==> src/rtl/cla_seq_adder_ctrl_if.sv <==
// Start/busy/done handshake and operand/result bus between the ALU datapath
// and the sequential carry-lookahead adder controller.
interface cla_seq_adder_ctrl_if #(
   parameter int unsigned WIDTH = 32
);
   logic             start;
   logic [WIDTH-1:0] a;
   logic [WIDTH-1:0] b;
   logic             sub;
   logic             cin;
   logic             busy;
   logic             done;
   logic [WIDTH-1:0] sum;
   logic             cout;
   logic             ovf;
   logic             zero;

   modport master (
      output start, a, b, sub, cin,
      input  busy, done, sum, cout, ovf, zero
   );

   modport slave (
      input  start, a, b, sub, cin,
      output busy, done, sum, cout, ovf, zero
   );
endinterface

==> src/rtl/cla_seq_adder_ctrl.sv <==
// Multi-cycle adder/subtractor: one SLICE-bit carry-lookahead slice is reused
// for every slice of a WIDTH-bit operation, LSB first, carry held in a register.
module cla_seq_adder_ctrl #(
   parameter int unsigned WIDTH = 32,
   parameter int unsigned SLICE = 4
) (
   input logic                 clk,
   input logic                 reset,
   cla_seq_adder_ctrl_if.slave bus
);

   localparam int unsigned NSLICE = WIDTH / SLICE;
   localparam int unsigned KW     = (NSLICE > 1) ? $clog2(NSLICE) : 1;

   typedef enum logic [1:0] {StIdle, StRun, StDone} state_t;

   state_t           state_q;
   logic [WIDTH-1:0] opa_q;
   logic [WIDTH-1:0] opb_q;
   logic             carry_q;
   logic [KW-1:0]    k_q;
   logic [WIDTH-1:0] sum_q;
   logic             cout_q;
   logic             ovf_q;
   logic             zero_q;
   logic             busy_q;
   logic             done_q;

   logic [SLICE-1:0] sa;
   logic [SLICE-1:0] sb;
   logic [SLICE-1:0] g;
   logic [SLICE-1:0] p;
   logic [SLICE-1:0] ssum;
   logic [SLICE:0]   c;
   logic             prop;
   logic [WIDTH-1:0] sum_nx;
   int unsigned      base;
   logic             last;
   logic             accept;

   assign accept = bus.start && (state_q != StRun);
   assign last   = (k_q == KW'(NSLICE - 1));

   // Flat sum-of-products lookahead: each carry is built from g/p and carry_q
   // directly, never from a lower carry of the same slice.
   always_comb begin
      base = 32'(k_q) * SLICE;
      sa   = opa_q[base +: SLICE];
      sb   = opb_q[base +: SLICE];
      g    = sa & sb;
      p    = sa ^ sb;
      prop = 1'b0;
      c    = '0;
      c[0] = carry_q;
      for (int i = 0; i < SLICE; i++) begin
         c[i+1] = g[i];
         prop   = p[i];
         for (int j = i - 1; j >= 0; j--) begin
            c[i+1] = c[i+1] | (prop & g[j]);
            prop   = prop & p[j];
         end
         c[i+1] = c[i+1] | (prop & carry_q);
      end
      ssum                 = p ^ c[SLICE-1:0];
      sum_nx               = sum_q;
      sum_nx[base +: SLICE] = ssum;
   end

   always_ff @(posedge clk) begin
      if (reset) begin
         state_q <= StIdle;
         opa_q   <= '0;
         opb_q   <= '0;
         carry_q <= 1'b0;
         k_q     <= '0;
         sum_q   <= '0;
         cout_q  <= 1'b0;
         ovf_q   <= 1'b0;
         zero_q  <= 1'b0;
         busy_q  <= 1'b0;
         done_q  <= 1'b0;
      end else if (accept) begin
         // Subtraction becomes A + ~B + 1; cin only matters for add.
         opa_q   <= bus.a;
         opb_q   <= bus.sub ? ~bus.b : bus.b;
         carry_q <= bus.sub ? 1'b1 : bus.cin;
         k_q     <= '0;
         sum_q   <= '0;
         cout_q  <= 1'b0;
         ovf_q   <= 1'b0;
         zero_q  <= 1'b0;
         busy_q  <= 1'b1;
         done_q  <= 1'b0;
         state_q <= StRun;
      end else begin
         case (state_q)
            StRun: begin
               sum_q   <= sum_nx;
               carry_q <= c[SLICE];
               k_q     <= k_q + 1'b1;
               if (last) begin
                  cout_q  <= c[SLICE];
                  ovf_q   <= c[SLICE] ^ c[SLICE-1];
                  zero_q  <= (sum_nx == '0);
                  busy_q  <= 1'b0;
                  done_q  <= 1'b1;
                  state_q <= StDone;
               end
            end
            StDone: begin
               done_q  <= 1'b0;
               state_q <= StIdle;
            end
            default: state_q <= StIdle;
         endcase
      end
   end

   assign bus.busy = busy_q;
   assign bus.done = done_q;
   assign bus.sum  = sum_q;
   assign bus.cout = cout_q;
   assign bus.ovf  = ovf_q;
   assign bus.zero = zero_q;

endmodule

==> src/flat_wrapper.sv <==
// flat-port wrapper written by rule: the top's interface ports become plain ports
module cla_seq_adder_ctrl_flat 
#(
   parameter int unsigned WIDTH = 32,
   parameter int unsigned SLICE = 4
)
  (clk, reset, bus_start, bus_a, bus_b, bus_sub, bus_cin, bus_busy, bus_done, bus_sum, bus_cout, bus_ovf, bus_zero);
  cla_seq_adder_ctrl_if #(.WIDTH(WIDTH)) bus_i ();
  input logic clk;
  input logic reset;
  input wire logic [$bits(bus_i.start)-1:0] bus_start;
  input wire logic [$bits(bus_i.a)-1:0] bus_a;
  input wire logic [$bits(bus_i.b)-1:0] bus_b;
  input wire logic [$bits(bus_i.sub)-1:0] bus_sub;
  input wire logic [$bits(bus_i.cin)-1:0] bus_cin;
  output wire logic [$bits(bus_i.busy)-1:0] bus_busy;
  output wire logic [$bits(bus_i.done)-1:0] bus_done;
  output wire logic [$bits(bus_i.sum)-1:0] bus_sum;
  output wire logic [$bits(bus_i.cout)-1:0] bus_cout;
  output wire logic [$bits(bus_i.ovf)-1:0] bus_ovf;
  output wire logic [$bits(bus_i.zero)-1:0] bus_zero;
  assign bus_i.start = bus_start;
  assign bus_i.a = bus_a;
  assign bus_i.b = bus_b;
  assign bus_i.sub = bus_sub;
  assign bus_i.cin = bus_cin;
  assign bus_busy = bus_i.busy;
  assign bus_done = bus_i.done;
  assign bus_sum = bus_i.sum;
  assign bus_cout = bus_i.cout;
  assign bus_ovf = bus_i.ovf;
  assign bus_zero = bus_i.zero;
  cla_seq_adder_ctrl #(.WIDTH(WIDTH), .SLICE(SLICE)) u_core (.clk(clk), .reset(reset), .bus(bus_i));
endmodule
==> config.mk <==
export PLATFORM = ihp-sg13g2
export DESIGN_NAME = cla_seq_adder_ctrl_flat
export DESIGN_NICKNAME = d
export VERILOG_FILES = /design/src/rtl/cla_seq_adder_ctrl_if.sv /design/src/rtl/cla_seq_adder_ctrl.sv /design/src/flat_wrapper.sv
export SDC_FILE = /design/constraint.sdc
export NUM_CORES = 1
export LEC_CHECK = 0
export ABC_CLOCK_PERIOD_IN_PS = 1660
export BUFFER_PORTS_ARGS = -buffer_cell sg13g2_buf_2
export CAP_MARGIN = 20
export CORE_MARGIN = 25
export CORE_UTILIZATION = 52
export DETAILED_ROUTE_END_ITERATION = 8
export PLACE_DENSITY = 0.89
export RECOVER_POWER = 50
export SYNTH_ARGS = -nofsm -noshare
export SYNTH_HDL_FRONTEND = slang
export SYNTH_SLANG_ARGS = --single-unit
==> constraint.sdc <==
create_clock -name clk -period 1.66 [get_ports clk]
set_input_delay 0.166 -clock clk [delete_from_list [all_inputs] [get_ports clk]]
set_output_delay 0.166 -clock clk [all_outputs]
set_load 0.02 [all_outputs]
# After elaboration in Yosys (flattened, before gate mapping)
# Cells that the tools add are included.
# word_totals
ff_bits	107
inputBits	69
output_inout_bits	37
# classes
add_sub_neg	2
eq_ne	6
shift	4
mux	13
n_bitwise	32
n_reduce_logical	10
# ops
op	n
$shiftx A32 B6 Y4	2
$neg A5 Y34	1
$shift A4 B34 Y32 const A	1
$shiftx A4 B34 Y32	1
$bwmux W32	1
$logic_not A32 Y1	1
$mux W32	1
$not A32 Y32	1
$and A1 B1 Y1	16
$mux W1	10
$or A1 B1 Y1	10
$xor A4 B4 Y4	2
$reduce_and A2 Y1	3
$reduce_bool A2 Y1	3
$and A4 B4 Y4	1
$ne A2 B1 Y1 const B	2
$add A3 B1 Y3 const B	1
$eq A3 B3 Y1 const B	1
$ne A3 B1 Y1 const B	1
$reduce_or A3 Y1	1
$eq A2 B1 Y1 const B	1
$eq A2 B2 Y1 const B	1
$pmux W1 S2	1
$reduce_or A2 Y1	1
3 further kinds	3

# Logic depth before layout (Yosys ltp)
# Gate-level depths: netlist of run 1.
# logic_depth
word_depth	10
mapped_depth	13
depth_no_buf	9

# Least setup slack after synthesis of run 1
# OpenSTA, ideal clock, no wires.
# synth_path
kind	reg-to-reg
start	register u_core.k_q[2]
end	register u_core.zero_q, in the netlist u_core.bus.zero
arrival_time_ns	1.577
required_time_ns	1.541
setup_slack_ns	-0.036
path_stages_with_launch	13
path_buffers	3
synth_period_minus_slack_ns	1.696
path_cell_list	dfrbpq_1 buf_16 buf_16 mux2_2 mux4_1 or2_1 buf_4 inv_1 or3_1 and2_1 xnor2_1 a221oi_1 a21o_1
# synth_via
elab_chain_cells	10
# synth_rtl
element	line	source
start: declaration	cla_seq_adder_ctrl.sv:21	logic [KW-1:0] k_q;
start signal: assignment	cla_seq_adder_ctrl.sv:100	k_q <= k_q + 1'b1;
$shiftx A32 B6 Y4, on equally long branches	cla_seq_adder_ctrl.sv:48, cla_seq_adder_ctrl.sv:49	
$xor A4 B4 Y4 / $and A4 B4 Y4 (equally long branches)	cla_seq_adder_ctrl.sv:51, cla_seq_adder_ctrl.sv:50	
$and A1 B1 Y1, on equally long branches	cla_seq_adder_ctrl.sv:59, cla_seq_adder_ctrl.sv:60	
$or A1 B1 Y1, or another cell as far along	cla_seq_adder_ctrl.sv:59	c[i+1] = c[i+1] | (prop & g[j]);
$or A1 B1 Y1 / $and A1 B1 Y1 (equally long branches)	cla_seq_adder_ctrl.sv:59, cla_seq_adder_ctrl.sv:62	
$or A1 B1 Y1	cla_seq_adder_ctrl.sv:62	c[i+1] = c[i+1] | (prop & carry_q);
$xor A4 B4 Y4	cla_seq_adder_ctrl.sv:64	ssum = p ^ c[SLICE-1:0];
$shiftx A4 B34 Y32	cla_seq_adder_ctrl.sv:66	sum_nx[base +: SLICE] = ssum;
$bwmux W32	cla_seq_adder_ctrl.sv:66	
$logic_not A32 Y1	cla_seq_adder_ctrl.sv:104	zero_q <= (sum_nx == '0);
end signal: assignment	cla_seq_adder_ctrl.sv:104	
end: declaration	cla_seq_adder_ctrl.sv:25	logic zero_q;
# Several ways; a longest one is shown, not always the timed one.
# A chain may end at the register's enable or synchronous reset.

# Worst setup path after layout of run 1
# layout_path
start	register u_core.k_q[2]
end	register u_core.sum_q[27], in the netlist u_core.bus.sum[27]
# layout_via
elab_chain_cells	9
# layout_rtl
element	line	source
$shiftx A32 B6 Y4, on equally long branches	cla_seq_adder_ctrl.sv:48, cla_seq_adder_ctrl.sv:49	
$xor A4 B4 Y4 / $and A4 B4 Y4 (equally long branches)	cla_seq_adder_ctrl.sv:51, cla_seq_adder_ctrl.sv:50	
$and A1 B1 Y1, on equally long branches	cla_seq_adder_ctrl.sv:59, cla_seq_adder_ctrl.sv:60	
$or A1 B1 Y1, or another cell as far along	cla_seq_adder_ctrl.sv:59	
$or A1 B1 Y1 / $and A1 B1 Y1 (equally long branches)	cla_seq_adder_ctrl.sv:59, cla_seq_adder_ctrl.sv:62	
$or A1 B1 Y1	cla_seq_adder_ctrl.sv:62	
$xor A4 B4 Y4	cla_seq_adder_ctrl.sv:64	
$shiftx A4 B34 Y32	cla_seq_adder_ctrl.sv:66	
$bwmux W32 (*)	cla_seq_adder_ctrl.sv:66	
end signal: assignment	cla_seq_adder_ctrl.sv:98	sum_q <= sum_nx;
end: declaration	cla_seq_adder_ctrl.sv:22	logic [WIDTH-1:0] sum_q;
# Every way passes the cells marked *; elsewhere a longest branch is shown, timed or not.

==> summary by stage, run 1 <==
Setup path
The worst setup path is of the reg -> reg kind. The worst register-to-register path has a depth of 11. The worst register-to-register path begins at u_core.k_q[2]. Among cell families on the critical path, the largest total delay comes from simple AND/OR/NAND/NOR gates. The startpoint type of the worst setup path is a register. Data on the critical path arrives at its endpoint at 2.03 ns.

The maximum net fanout on the critical path is 5. The slowest stage of the critical path belongs to the cell sg13g2_mux4_1. The number of buffers and inverters on the critical path is 2. The endpoint type of the worst setup path is a register. The most critical setup path has its startpoint at u_core.k_q[2]. The critical path required time is 1.84 ns. In this run the number of cells on the critical path is 11.

The critical path goes through buf_8 > mux2_2 > mux4_1 > xnor2_1 > buf_2 > nand3_1 > nor3_2 > or4_1 > nor2_2 > o21ai_1 > and2_1. The highest cell delay on the worst timing path is 0.24 ns.

Synthesis
The share of the Yosys chip area taken by registers is 0.470. By area the synthesized netlist is led by sg13g2_dfrbpq_1, sg13g2_nor2_1, sg13g2_nand2_1. After technology mapping, the gate count stands at 706.

For this run, the number of Yosys warnings is 1. Among all flip-flop cells after synthesis, the most frequent one is sg13g2_dfrbpq_1. The post-synthesis area per instance is 15.8 µm².

The share of synthesized area in the top cell type comes to 0.470. The cell area after synthesis is 11100 µm². Counting flops and latches in the post-synthesis netlist gives 107. The commonest cells after synthesis are sg13g2_nor2_1, sg13g2_dfrbpq_1, sg13g2_nand2_1.

The most frequent cell after synthesis is sg13g2_nor2_1. The largest area contributor in the synthesized netlist is sg13g2_dfrbpq_1. The unique cell type count in the Yosys netlist is 37.

Timing
The fmax is 0.540 GHz. The slew at the pin closest to its max-slew limit is 0.320 ns. The number of max-fanout violations in the final report is 1. The worst hold slack is 0.0392 ns. Setup repair after global routing could not meet its margin everywhere. The worst slew margin relative to its limit is 0.872.

The period utilization is 1.12. The routed design could run at a clock period as short as 1.85 ns. Setup violations remaining at the end of the flow were counted as 31. The count of pins over their slew limit is 0. The setup slack after layout is -0.193 ns. The total count of hold-check failures in the final report is 0. Between clock sinks in the finished design, the worst skew comes to 0.00485 ns.

Die
Row generation in the floorplan step produced 38 rows. The floorplan die width is 196 µm. The area of the core is 21000 µm².

Across the placement rows, the number of tap cells is 0. The die outline area is 38600 µm². The number of placed I/O pins is 106. For this configuration, the core starts out at a cell density of 0.532. From bottom edge to top edge, the die measures 196 µm.

Pwr
The worst ir drop on vdd is 0.0127 V. The design draws 6.78 mW. In this run the static leakage power is 512 nW. The power per cell area is 474 nW/µm².

Route
The Metal2 wire length is 14.0 mm. The mean number of vias per cell is 5.92. Dividing the detail-routed wire length by the instance count gives 26.6 µm. The detailed-router iteration count before antenna repair is 5. The final layout contains routed wiring with a total length of 27.1 mm. After detailed routing, no signal wire sits above Metal5.

The routed length on Metal4 is 2.15 mm. The routed length on Metal3 is 11.0 mm. The count of nets left with antenna violations once routing finished came out at 0. In the routed design, unresolved DRC markers number 0. The number of violations reported at the end of detailed-routing iteration 0 is 439. The number of vias after detailed routing is 6025.

CTS
The cell sitting at the root of the clock tree is a sg13g2_buf_8. TritonCTS created 17 clock buffers. The number of hold buffers added after cts is 0.

The clock drives 107 sinks. TritonCTS built the clock tree. For the worst-skew pair, the clock arrives at the later sink with an insertion delay of 0.30 ns. The clock transition at the registers of the reported paths is 0.03 ns.

No sink is reached through more buffers than the 2 on the longest clock path. The maximum level of the CTS H-tree is 4.

Place
The half-perimeter wire length after placement is 19.6 mm. After detailed placement, the design holds a cell count of 967. The quantity of I/O buffers inserted on ports is 105. Once placement finished, the instance area stood at 13200 µm². The final RePlAce weighted congestion is 0.539.

Status
The run finished, with violations left. The final reports fail on max-fanout violations, negative setup slack.

Finish
Excluding fillers, the count of instances in the completed layout stands at 1017. The ratio of cells with drive above 1 in the final layout is 0.159. For this run, the post-layout net count is 1073. The signed area change from the synthesized netlist to the final layout is 28.4%. The finished cells cover 14300 µm². The core occupancy in the finished layout is 0.683. The antenna diode instance count is 0.

Global route
The global router's overall resource usage is 0.0892. The initial antenna violation count was 0. The first global-routing pass estimated 39.6 mm of wire.

The final global-route overflow total is 0. Entering global routing, the biggest net connects 17 pins. The number of global-route vias before repair is 5765.

Min path
The instance count along the most critical hold path is 3. The tightest min-delay check is of the in -> reg type. In this run the most critical hold path is launched from bus_a[1].

Job
The total of max-cap violations is 0.
cells by family after synthesis:
family / count (synthesis) / synth area share
xor+xnor: 40 / 0.0521
simple gates: 345 / 0.249
mux: 27 / 0.0649
other cells: 1 / 0.000651
buf+inv: 72 / 0.0671
flops: 107 / 0.470
compound gates: 114 / 0.0965
state kept, by name (all words and copies together) (netlist names):
name,cells
u_core.bus.sum,32
u_core.k_q,3
u_core.opb_q,32
u_core.bus.busy,1
u_core.bus.cout,1
u_core.state_q,2
u_core.opa_q,32
u_core.carry_q,1
u_core.bus.ovf,1
u_core.bus.done,1
u_core.bus.zero,1
metal layers:
metal,GRT usage,up-vias
Metal3,0.131,330
Metal1,-,2956
Metal5,0,-
Metal4,0.00514,4
Metal2,0.232,2735
report_power, final:
group	total, mW	switching [mW]	internal [mW]
clock network	2.31	0.790	1.52
logic	0.781	0.435	0.346
registers	3.69	0.0604	3.63
metrics by stage:
step                      setup TNS (ns)  worst slack (ns)
after floorplan                -0.000151         -0.000151
after global placement            -0.162           -0.0281
after detailed placement           -1.00           -0.0773
after CTS                         -0.973            -0.107
after global routing               -5.23            -0.286
final                              -2.00            -0.193
cell usage in the layout, fill, tap and decap left out, types with 9 or more instances in the layout:
master	instances
sg13g2_a21oi_1	59
sg13g2_and2_1	9
sg13g2_mux4_1	11
sg13g2_dfrbpq_1	105
sg13g2_nand3_1	13
sg13g2_buf_16	16
sg13g2_buf_8	15
sg13g2_a21oi_2	10
sg13g2_buf_1	139
sg13g2_o21ai_1	34
sg13g2_nor2_1	117
sg13g2_mux2_2	9
sg13g2_buf_2	85
sg13g2_nand2_1	100
sg13g2_inv_1	17
sg13g2_xor2_1	35
sg13g2_nand2b_1	17
sg13g2_tiehi	107
sg13g2_nor3_1	46
worst reg2reg max path: cells and delay by family, from the launching register on:
| kind | cells | stage delay [ns] |
|---|---|---|
| XOR/XNOR | 1 | 0.14 |
| AND/OR/NAND/NOR | 5 | 0.61 |
| flip-flops | 1 | 0.23 |
| AO/OA/AOI/OAI | 1 | 0.12 |
| multiplexers | 2 | 0.41 |
| buffers and inverters | 2 | 0.24 |
path summary, 6_finish.rpt:
path	slack (ns)	to
worst min-delay path	0.04	u_core.opa_q[1]
worst min register to register	0.29	u_core.bus.ovf
worst max register to register	-0.19	u_core.bus.sum[27]
worst max-delay path	-0.19	u_core.bus.sum[27]
cell type report:
class                           instances  area (µm²)
Timing Repair Buffer                  231        2080
Inverter                               14        83.5
Clock inverter                          5        27.2
Sequential cell                       107        5250
Fill cell                             983        6640
Tie cell                              107         777
Clock buffer                           27         822
Multi-Input combinational cell        526        5280
repair_timing:
item / CTS / global route
pin swaps: 10 / 26
endpoints found under the setup margin: 26 / 36
setup buffers: 5 / 15
cloned: 0 / 0
gates resized for setup: 7 / 39
Power figures use the tool's default switching activity.
==> run 2: changes to the inputs <==
- REMOVE_ABC_BUFFERS: not set -> 1
==> summary by stage, run 2 (synthesized netlist as in run 1, its figures left out) <==
Status
The flow ran to the end, but the final reports show violations. The checks that failed: max-fanout violations, negative setup slack.

Global route
Summed over all layers, the global routing overflow is 0. The global router's overall resource usage is 0.0854. The number of global-route vias before repair was 5655. The initial antenna violation count is 0.

Entering global routing, the biggest net connects 17 pins. The first global-routing pass estimated 38.1 mm of wire.

Finish
In the layout the commonest cells are sg13g2_buf_1, sg13g2_nor2_1, sg13g2_tiehi. The number of antenna diodes in the final layout is 0. The design area is 14100 µm². In the final layout, the share of cells above drive strength 1 is 0.143. The signed area change from the synthesized netlist to the final layout is 26.1%.

Fill cells in the final layout number 987. Once layout is complete, the utilization of the core stands at 0.671. The most frequent standard cell in the layout excluding fill and tap cells is sg13g2_buf_1. The post-layout net count is 1071.

Route
Detailed routing placed a total of 1.61 mm of wire on Metal4. The mean number of vias per cell is 5.69. For this block, wires on Metal2 add up to 12.9 mm. The routed design has 24.9 mm of wire. For this run, design rule violations remaining after detail routing come to 0. The detailed-router iteration count before antenna repair is 5. The number of vias after detailed routing is 5723. The number of violations reported at the end of detailed-routing iteration 0 is 402. Dividing the detail-routed wire length by the instance count gives 24.8 µm. The remaining number of nets flagged by the antenna check after routing is 0. The routed length on Metal3 is 10.4 mm.

Timing
The worst slew margin relative to its limit is 0.856. Setup total negative slack on the finished layout was measured at -1.43 ns. The clock tree skew after final layout is 0.0105 ns.

The number of max-fanout violations in the final report was 1. The worst hold slack is 0.0431 ns. The slew at the pin closest to its max-slew limit is 0.361 ns. The period utilization is 1.08.

Subtracting the final worst setup slack from the clock period gives 1.79 ns. For this run, the top clock speed supported by timing is 0.558 GHz. The count of pins over their slew limit is 0.

Setup violations remaining at the end of the flow were counted as 26. The setup slack after layout is -0.132 ns. Setup repair after global routing could not meet its margin everywhere. The total count of hold-check failures in the final report is 0.

CTS
The number of clock buffers inserted by TritonCTS is 17. The clock latency reported for the late side of the worst-skew pair is 0.30 ns. TritonCTS built the clock tree. In this run the deepest clock path goes through 2 buffers. The total clock sinks is 107. Clock-pin slew was measured on the worst setup and hold paths at 0.03 ns. CTS placed an instance of sg13g2_buf_8 at the clock tree root. The maximum level of the CTS H-tree is 4.

Die
The area of the core is 21000 µm². The well-tap cell count is 0. The starting density of the core is 0.532. In this run the vertical extent of the chip is 196 µm. The die covers 38600 µm².

The floorplan has 38 rows. The floorplan die width is 196 µm. The number of placed I/O pins is 106.

Job
The tool flagged a number of max-cap violations equal to 0.

Pwr
The part of the total power dissipated in the clock network is 0.330. The proportion of total power due to net switching is 0.183. In this run the power density over the cells is 473 nW/µm². The sequential cell fraction of total power is 0.554. The share of total power dissipated in combinational logic is 0.116. The analysis attributes to net switching a power of 1.21 mW. The cell internal power dissipation is 5.43 mW.

The worst ir drop on vdd is 0.00663 V. Summed over all cells, the static leakage comes to 523 nW.

Place
The final RePlAce weighted congestion is 0.529. In this run the tool buffered the top-level ports with 105 buffer cells. After legalization and detailed placement, the total HPWL measured 19.2 mm. The post-placement worst setup slack is -0.158 ns. The post-place instance area is 13100 µm².

Setup path
The critical setup path kind is reg -> reg. The startpoint type of the worst setup path is a register. At the worst endpoint, the required time is 1.83 ns. The data arrival time of the critical path is 1.97 ns.

The maximum net fanout on the critical path is 7. The endpoint type of the worst setup path is a register.

Min path
The worst hold path belongs to the class in -> reg.
==> run 2: cell count changes in the layout (fill, tap and decap cells not counted), sizes merged <==
cell / change
buf: -12
==> run 2: power by group through the flow <==
stage               Clock (mW)  Sequential, mW  Combinational (mW)
floorplan                    0            3.71               0.379
global placement             0            3.71               0.642
detailed placement           0            3.71               0.663
CTS                       2.22            3.68               0.694
global route              2.32            3.69               0.847
finish                    2.19            3.69               0.768
==> run 2: path summary, 6_finish.rpt <==
| path | start | end | slack (ns) | cells after the start |
|---|---|---|---|---|
| setup / recovery | u_core.k_q[1] | u_core.bus.sum[3] | -0.13 | 12 |
| setup reg to reg | u_core.k_q[1] | u_core.bus.sum[3] | -0.13 | 12 |
| hold reg to reg | u_core.bus.ovf | u_core.bus.ovf | 0.29 | 2 |
| hold / removal | bus_a[12] | u_core.opa_q[12] | 0.04 | 3 |
==> run 2: worst max-delay path: stages (launching register included) <==
cell             delay, ns
sg13g2_dfrbpq_2       0.20
sg13g2_buf_8          0.09
sg13g2_mux2_1         0.16
sg13g2_mux4_1         0.17
sg13g2_and4_1         0.15
sg13g2_a21oi_2        0.08
sg13g2_buf_2          0.10
sg13g2_o21ai_1        0.10
sg13g2_nand3_1        0.22
sg13g2_buf_2          0.15
sg13g2_buf_1          0.08
sg13g2_o21ai_1        0.09
sg13g2_a21oi_1        0.07
==> run 2: area by class of cell <==
type | instances | area [µm²] | share of cell area
clock buffers | 17 | 749 | 0.0533
clock inverters | 5 | 27.2 | 0.00194
inverters | 14 | 81.6 | 0.00581
multi-input cells | 526 | 5210 | 0.371
flip-flops and latches | 107 | 5250 | 0.373
tie cells | 107 | 777 | 0.0552
repair buffers | 229 | 1970 | 0.140
==> run 2: what timing repair did <==
action                                  CTS  global route
endpoints found under the setup margin   33            36
gates resized for setup                  17            19
hold buffers                              0             0
setup buffers                             7             9
pin swaps                                19            10
==> run 2: through the flow <==
step / power [mW] / instances
4_1_cts: 6.60 / 997
5_1_grt: 6.86 / 1005
3_5_place_dp: 4.38 / 968
2_1_floorplan: 4.09 / 754
3_3_place_gp: 4.35 / 968
6_report: 6.65 / 1005
==> run 2: per-layer routing <==
metal / track usage / share of wire
Metal2: 0.218 / 0.52
Metal3: 0.128 / 0.42
Metal4: 0.00571 / 0.065
Metal5: 0 / 0
==> run 3: changes to the inputs <==
- CORE_UTILIZATION: 52 -> 53
- CTS_BUF_LIST: not set -> sg13g2_buf_4 sg13g2_buf_8
- GPL_TIMING_DRIVEN: not set -> 0
- PLACE_DENSITY: 0.89 -> 0.91
==> summary by stage, run 3 (synthesized netlist as in run 1, its figures left out) <==
Die
Pin placement for this block handled 106 I/O pins. Tap insertion was completed with 0 tapcells. The vertical extent of the die is 195 µm. The floorplan die width is 195 µm. For this configuration, the core starts out at a cell density of 0.552. The initialized floorplan defines 37 standard-cell rows.

The floorplan step defined a die boundary enclosing 38000 µm². The area of the core is 20200 µm².

Finish
The signed area change from the synthesized netlist to the final layout is 25.8%. Once layout is complete, the utilization of the core stands at 0.694. Leaving out fill and tap cells, the most frequent cells in the layout are sg13g2_buf_1, sg13g2_tiehi, sg13g2_nor2_1, sg13g2_dfrbpq_1, sg13g2_nand2_1. The most frequent standard cell in the layout excluding fill and tap cells is sg13g2_buf_1. The ratio of cells with drive above 1 in the final layout is 0.178.

0 antenna diodes ended up in the layout. The post-layout net count is 1064.

Route
The mean number of vias per cell is 5.76. After detailed routing, the average wire length per cell comes to 26.5 µm. The first routing iteration left 409 violations.

The number of design rule violations left after detail routing is 0. The detail route stage leaves a number of antenna-violating nets equal to 0. The final layout contains routed wiring with a total length of 26.4 mm. The number of vias after detailed routing is 5753. The first detailed-routing pass took 5 iterations.

Status
The final reports fail on max-fanout violations, negative setup slack. The flow ran to the end, but the final reports show violations.

Timing
Between clock sinks in the finished design, the worst skew comes to 0.00597 ns. In the post-route analysis, the smallest setup slack over all paths is -0.238 ns. Setup total negative slack on the finished layout was measured at -3.88 ns.

Static timing analysis puts the maximum clock frequency at 0.527 GHz. The count of pins over their slew limit is 0. On the final layout, the worst hold slack is 0.103 ns. At the pin with the least slew margin, the transition time is 0.445 ns. The period utilization is 1.14. The number of max-fanout violations in the final report came to 1.

Setup repair after global routing could not meet its margin everywhere. The minimum period implied by the final worst setup slack is 1.90 ns. The total count of hold-check failures in the final report is 0.

The worst slew margin relative to its limit is 0.823. Setup violations remaining at the end of the flow were counted as 31.

Setup path
The slowest cell on the critical path is sg13g2_dfrbpq_2. The setup path with the least slack is of type reg -> reg. The cell count of the worst reg-to-reg path is 12. The critical path crosses 12 cells after its start point. At the worst endpoint, the arrival time is 2.02 ns. On the critical path the largest part of the delay comes from compound AO/OA/AOI/OAI gates. The critical path goes through buf_8 > buf_16 > mux2_1 > mux4_1 > and4_1 > a21oi_2 > nor2_2 > xnor2_1 > buf_4 > nand4_1 > a221oi_1 > a21o_1. The highest cell delay on the worst timing path is 0.21 ns. The maximum net fanout on the critical path is 8. The worst setup path is captured at a register. The critical path required time is 1.78 ns. STA classifies the critical path startpoint as a register.

The number of buffer and inverter stages on the critical path is 3.

Global route
The final global-route overflow total is 0. The first global-routing pass estimated 39.3 mm of wire. Across every metal layer, demand over resource in global routing totals 0.0888. The initial antenna violation count is 0. The number of global-route vias before repair is 5660.

Entering global routing, the biggest net connects 17 pins.

Pwr
IR analysis of the VDD net gives a maximum drop of 0.00660 V. The sequential cell fraction of total power is 0.620. The post-route total power is 5.93 mW. The part of the total power dissipated in the clock network is 0.233. Internal power comes to 4.79 mW. The analysis attributes to cell leakage a power of 466 nW. The power per cell area is 423 nW/µm². Of the total power, combinational logic draws 0.148.

In this run the power spent charging and discharging nets is 1.14 mW. Of the total power, the share spent switching nets is 0.192.

Place
At the end of routability-driven placement, the weighted congestion stood at 0.506. The post-placement worst setup slack is -1.14 ns. The quantity of I/O buffers inserted on ports is 105. Summed over all nets, the half-perimeter wirelength after detailed placement is 19.3 mm.

CTS
The maximum level of the CTS H-tree is 4. The root buffer cell chosen for the clock tree is sg13g2_buf_8. The clock net in this run drives a total of 107 sinks. TritonCTS built the clock tree. The clock transition at the registers of the reported paths is 0.04 ns. The number of clock buffers inserted by TritonCTS is 17.

For the worst-skew pair, the clock arrives at the later sink with an insertion delay of 0.23 ns. The buffer levels on the longest clock path is 2. In this run, post-CTS hold repair placed 0 buffers.

Min path
The path type of the worst min-delay path is in -> reg. The instance count along the most critical hold path is 3.

Job
The total of max-cap violations is 0.
==> run 3: changes by cell type in the layout (fill, tap and decap cells not counted), sizes merged <==
cell | before | now
buf | 246 | 239
==> run 3: worst reg2reg max path: stages (launching register included) <==
cell	delay, ns
sg13g2_dfrbpq_2	0.21
sg13g2_buf_8	0.10
sg13g2_buf_16	0.08
sg13g2_mux2_1	0.16
sg13g2_mux4_1	0.19
sg13g2_and4_1	0.16
sg13g2_a21oi_2	0.09
sg13g2_nor2_2	0.07
sg13g2_xnor2_1	0.12
sg13g2_buf_4	0.14
sg13g2_nand4_1	0.15
sg13g2_a221oi_1	0.18
sg13g2_a21o_1	0.14
==> run 3: per-layer routing <==
layer	vias to the layer above	global-route usage	wire, µm
Metal5	-	0.000814	42
Metal3	281	0.136	11200
Metal2	2530	0.226	13400
Metal4	7	0.00217	1860
Metal1	2935	-	-
==> run 3: final timing paths <==
path	from	to	slack, ns
worst min register to register	u_core.opa_q[3]	u_core.opa_q[3]	0.30
worst max-delay path	u_core.k_q[1]	u_core.bus.zero	-0.24
worst max register to register	u_core.k_q[1]	u_core.bus.zero	-0.24
worst min-delay path	bus_a[10]	u_core.opa_q[10]	0.10
==> run 3: power by group through the flow <==
stage | Combinational (mW) | Clock [mW] | Sequential, mW
global route | 0.948 | 1.49 | 3.68
detailed placement | 0.629 | 0 | 3.70
floorplan | 0.379 | 0 | 3.71
global placement | 0.567 | 0 | 3.71
CTS | 0.758 | 1.40 | 3.67
finish | 0.877 | 1.38 | 3.67
==> run 3: metrics by stage <==
step / instance area (µm²) / instances
3_3_place_gp: 12200 / 859
4_1_cts: 13800 / 985
5_1_grt: 14000 / 998
6_report: 14000 / 998
2_1_floorplan: 11300 / 754
3_5_place_dp: 12700 / 929
==> run 3: area by class of cell <==
| type | instances | area [µm²] |
|---|---|---|
| clock buffers | 17 | 401 |
| clock inverters | 5 | 27.2 |
| fillers | 982 | 6180 |
| inverters | 14 | 105 |
| multi-input cells | 526 | 5330 |
| flip-flops and latches | 107 | 5250 |
| tie cells | 107 | 777 |
| repair buffers | 222 | 2140 |
==> run 3: what timing repair did <==
item	4_1_cts	5_1_grt
setup buffers	58	17
cloned	0	0
pin swaps	32	16
endpoints found under the hold margin	0	0
gates resized for setup	69	41
setup endpoints to repair	38	35
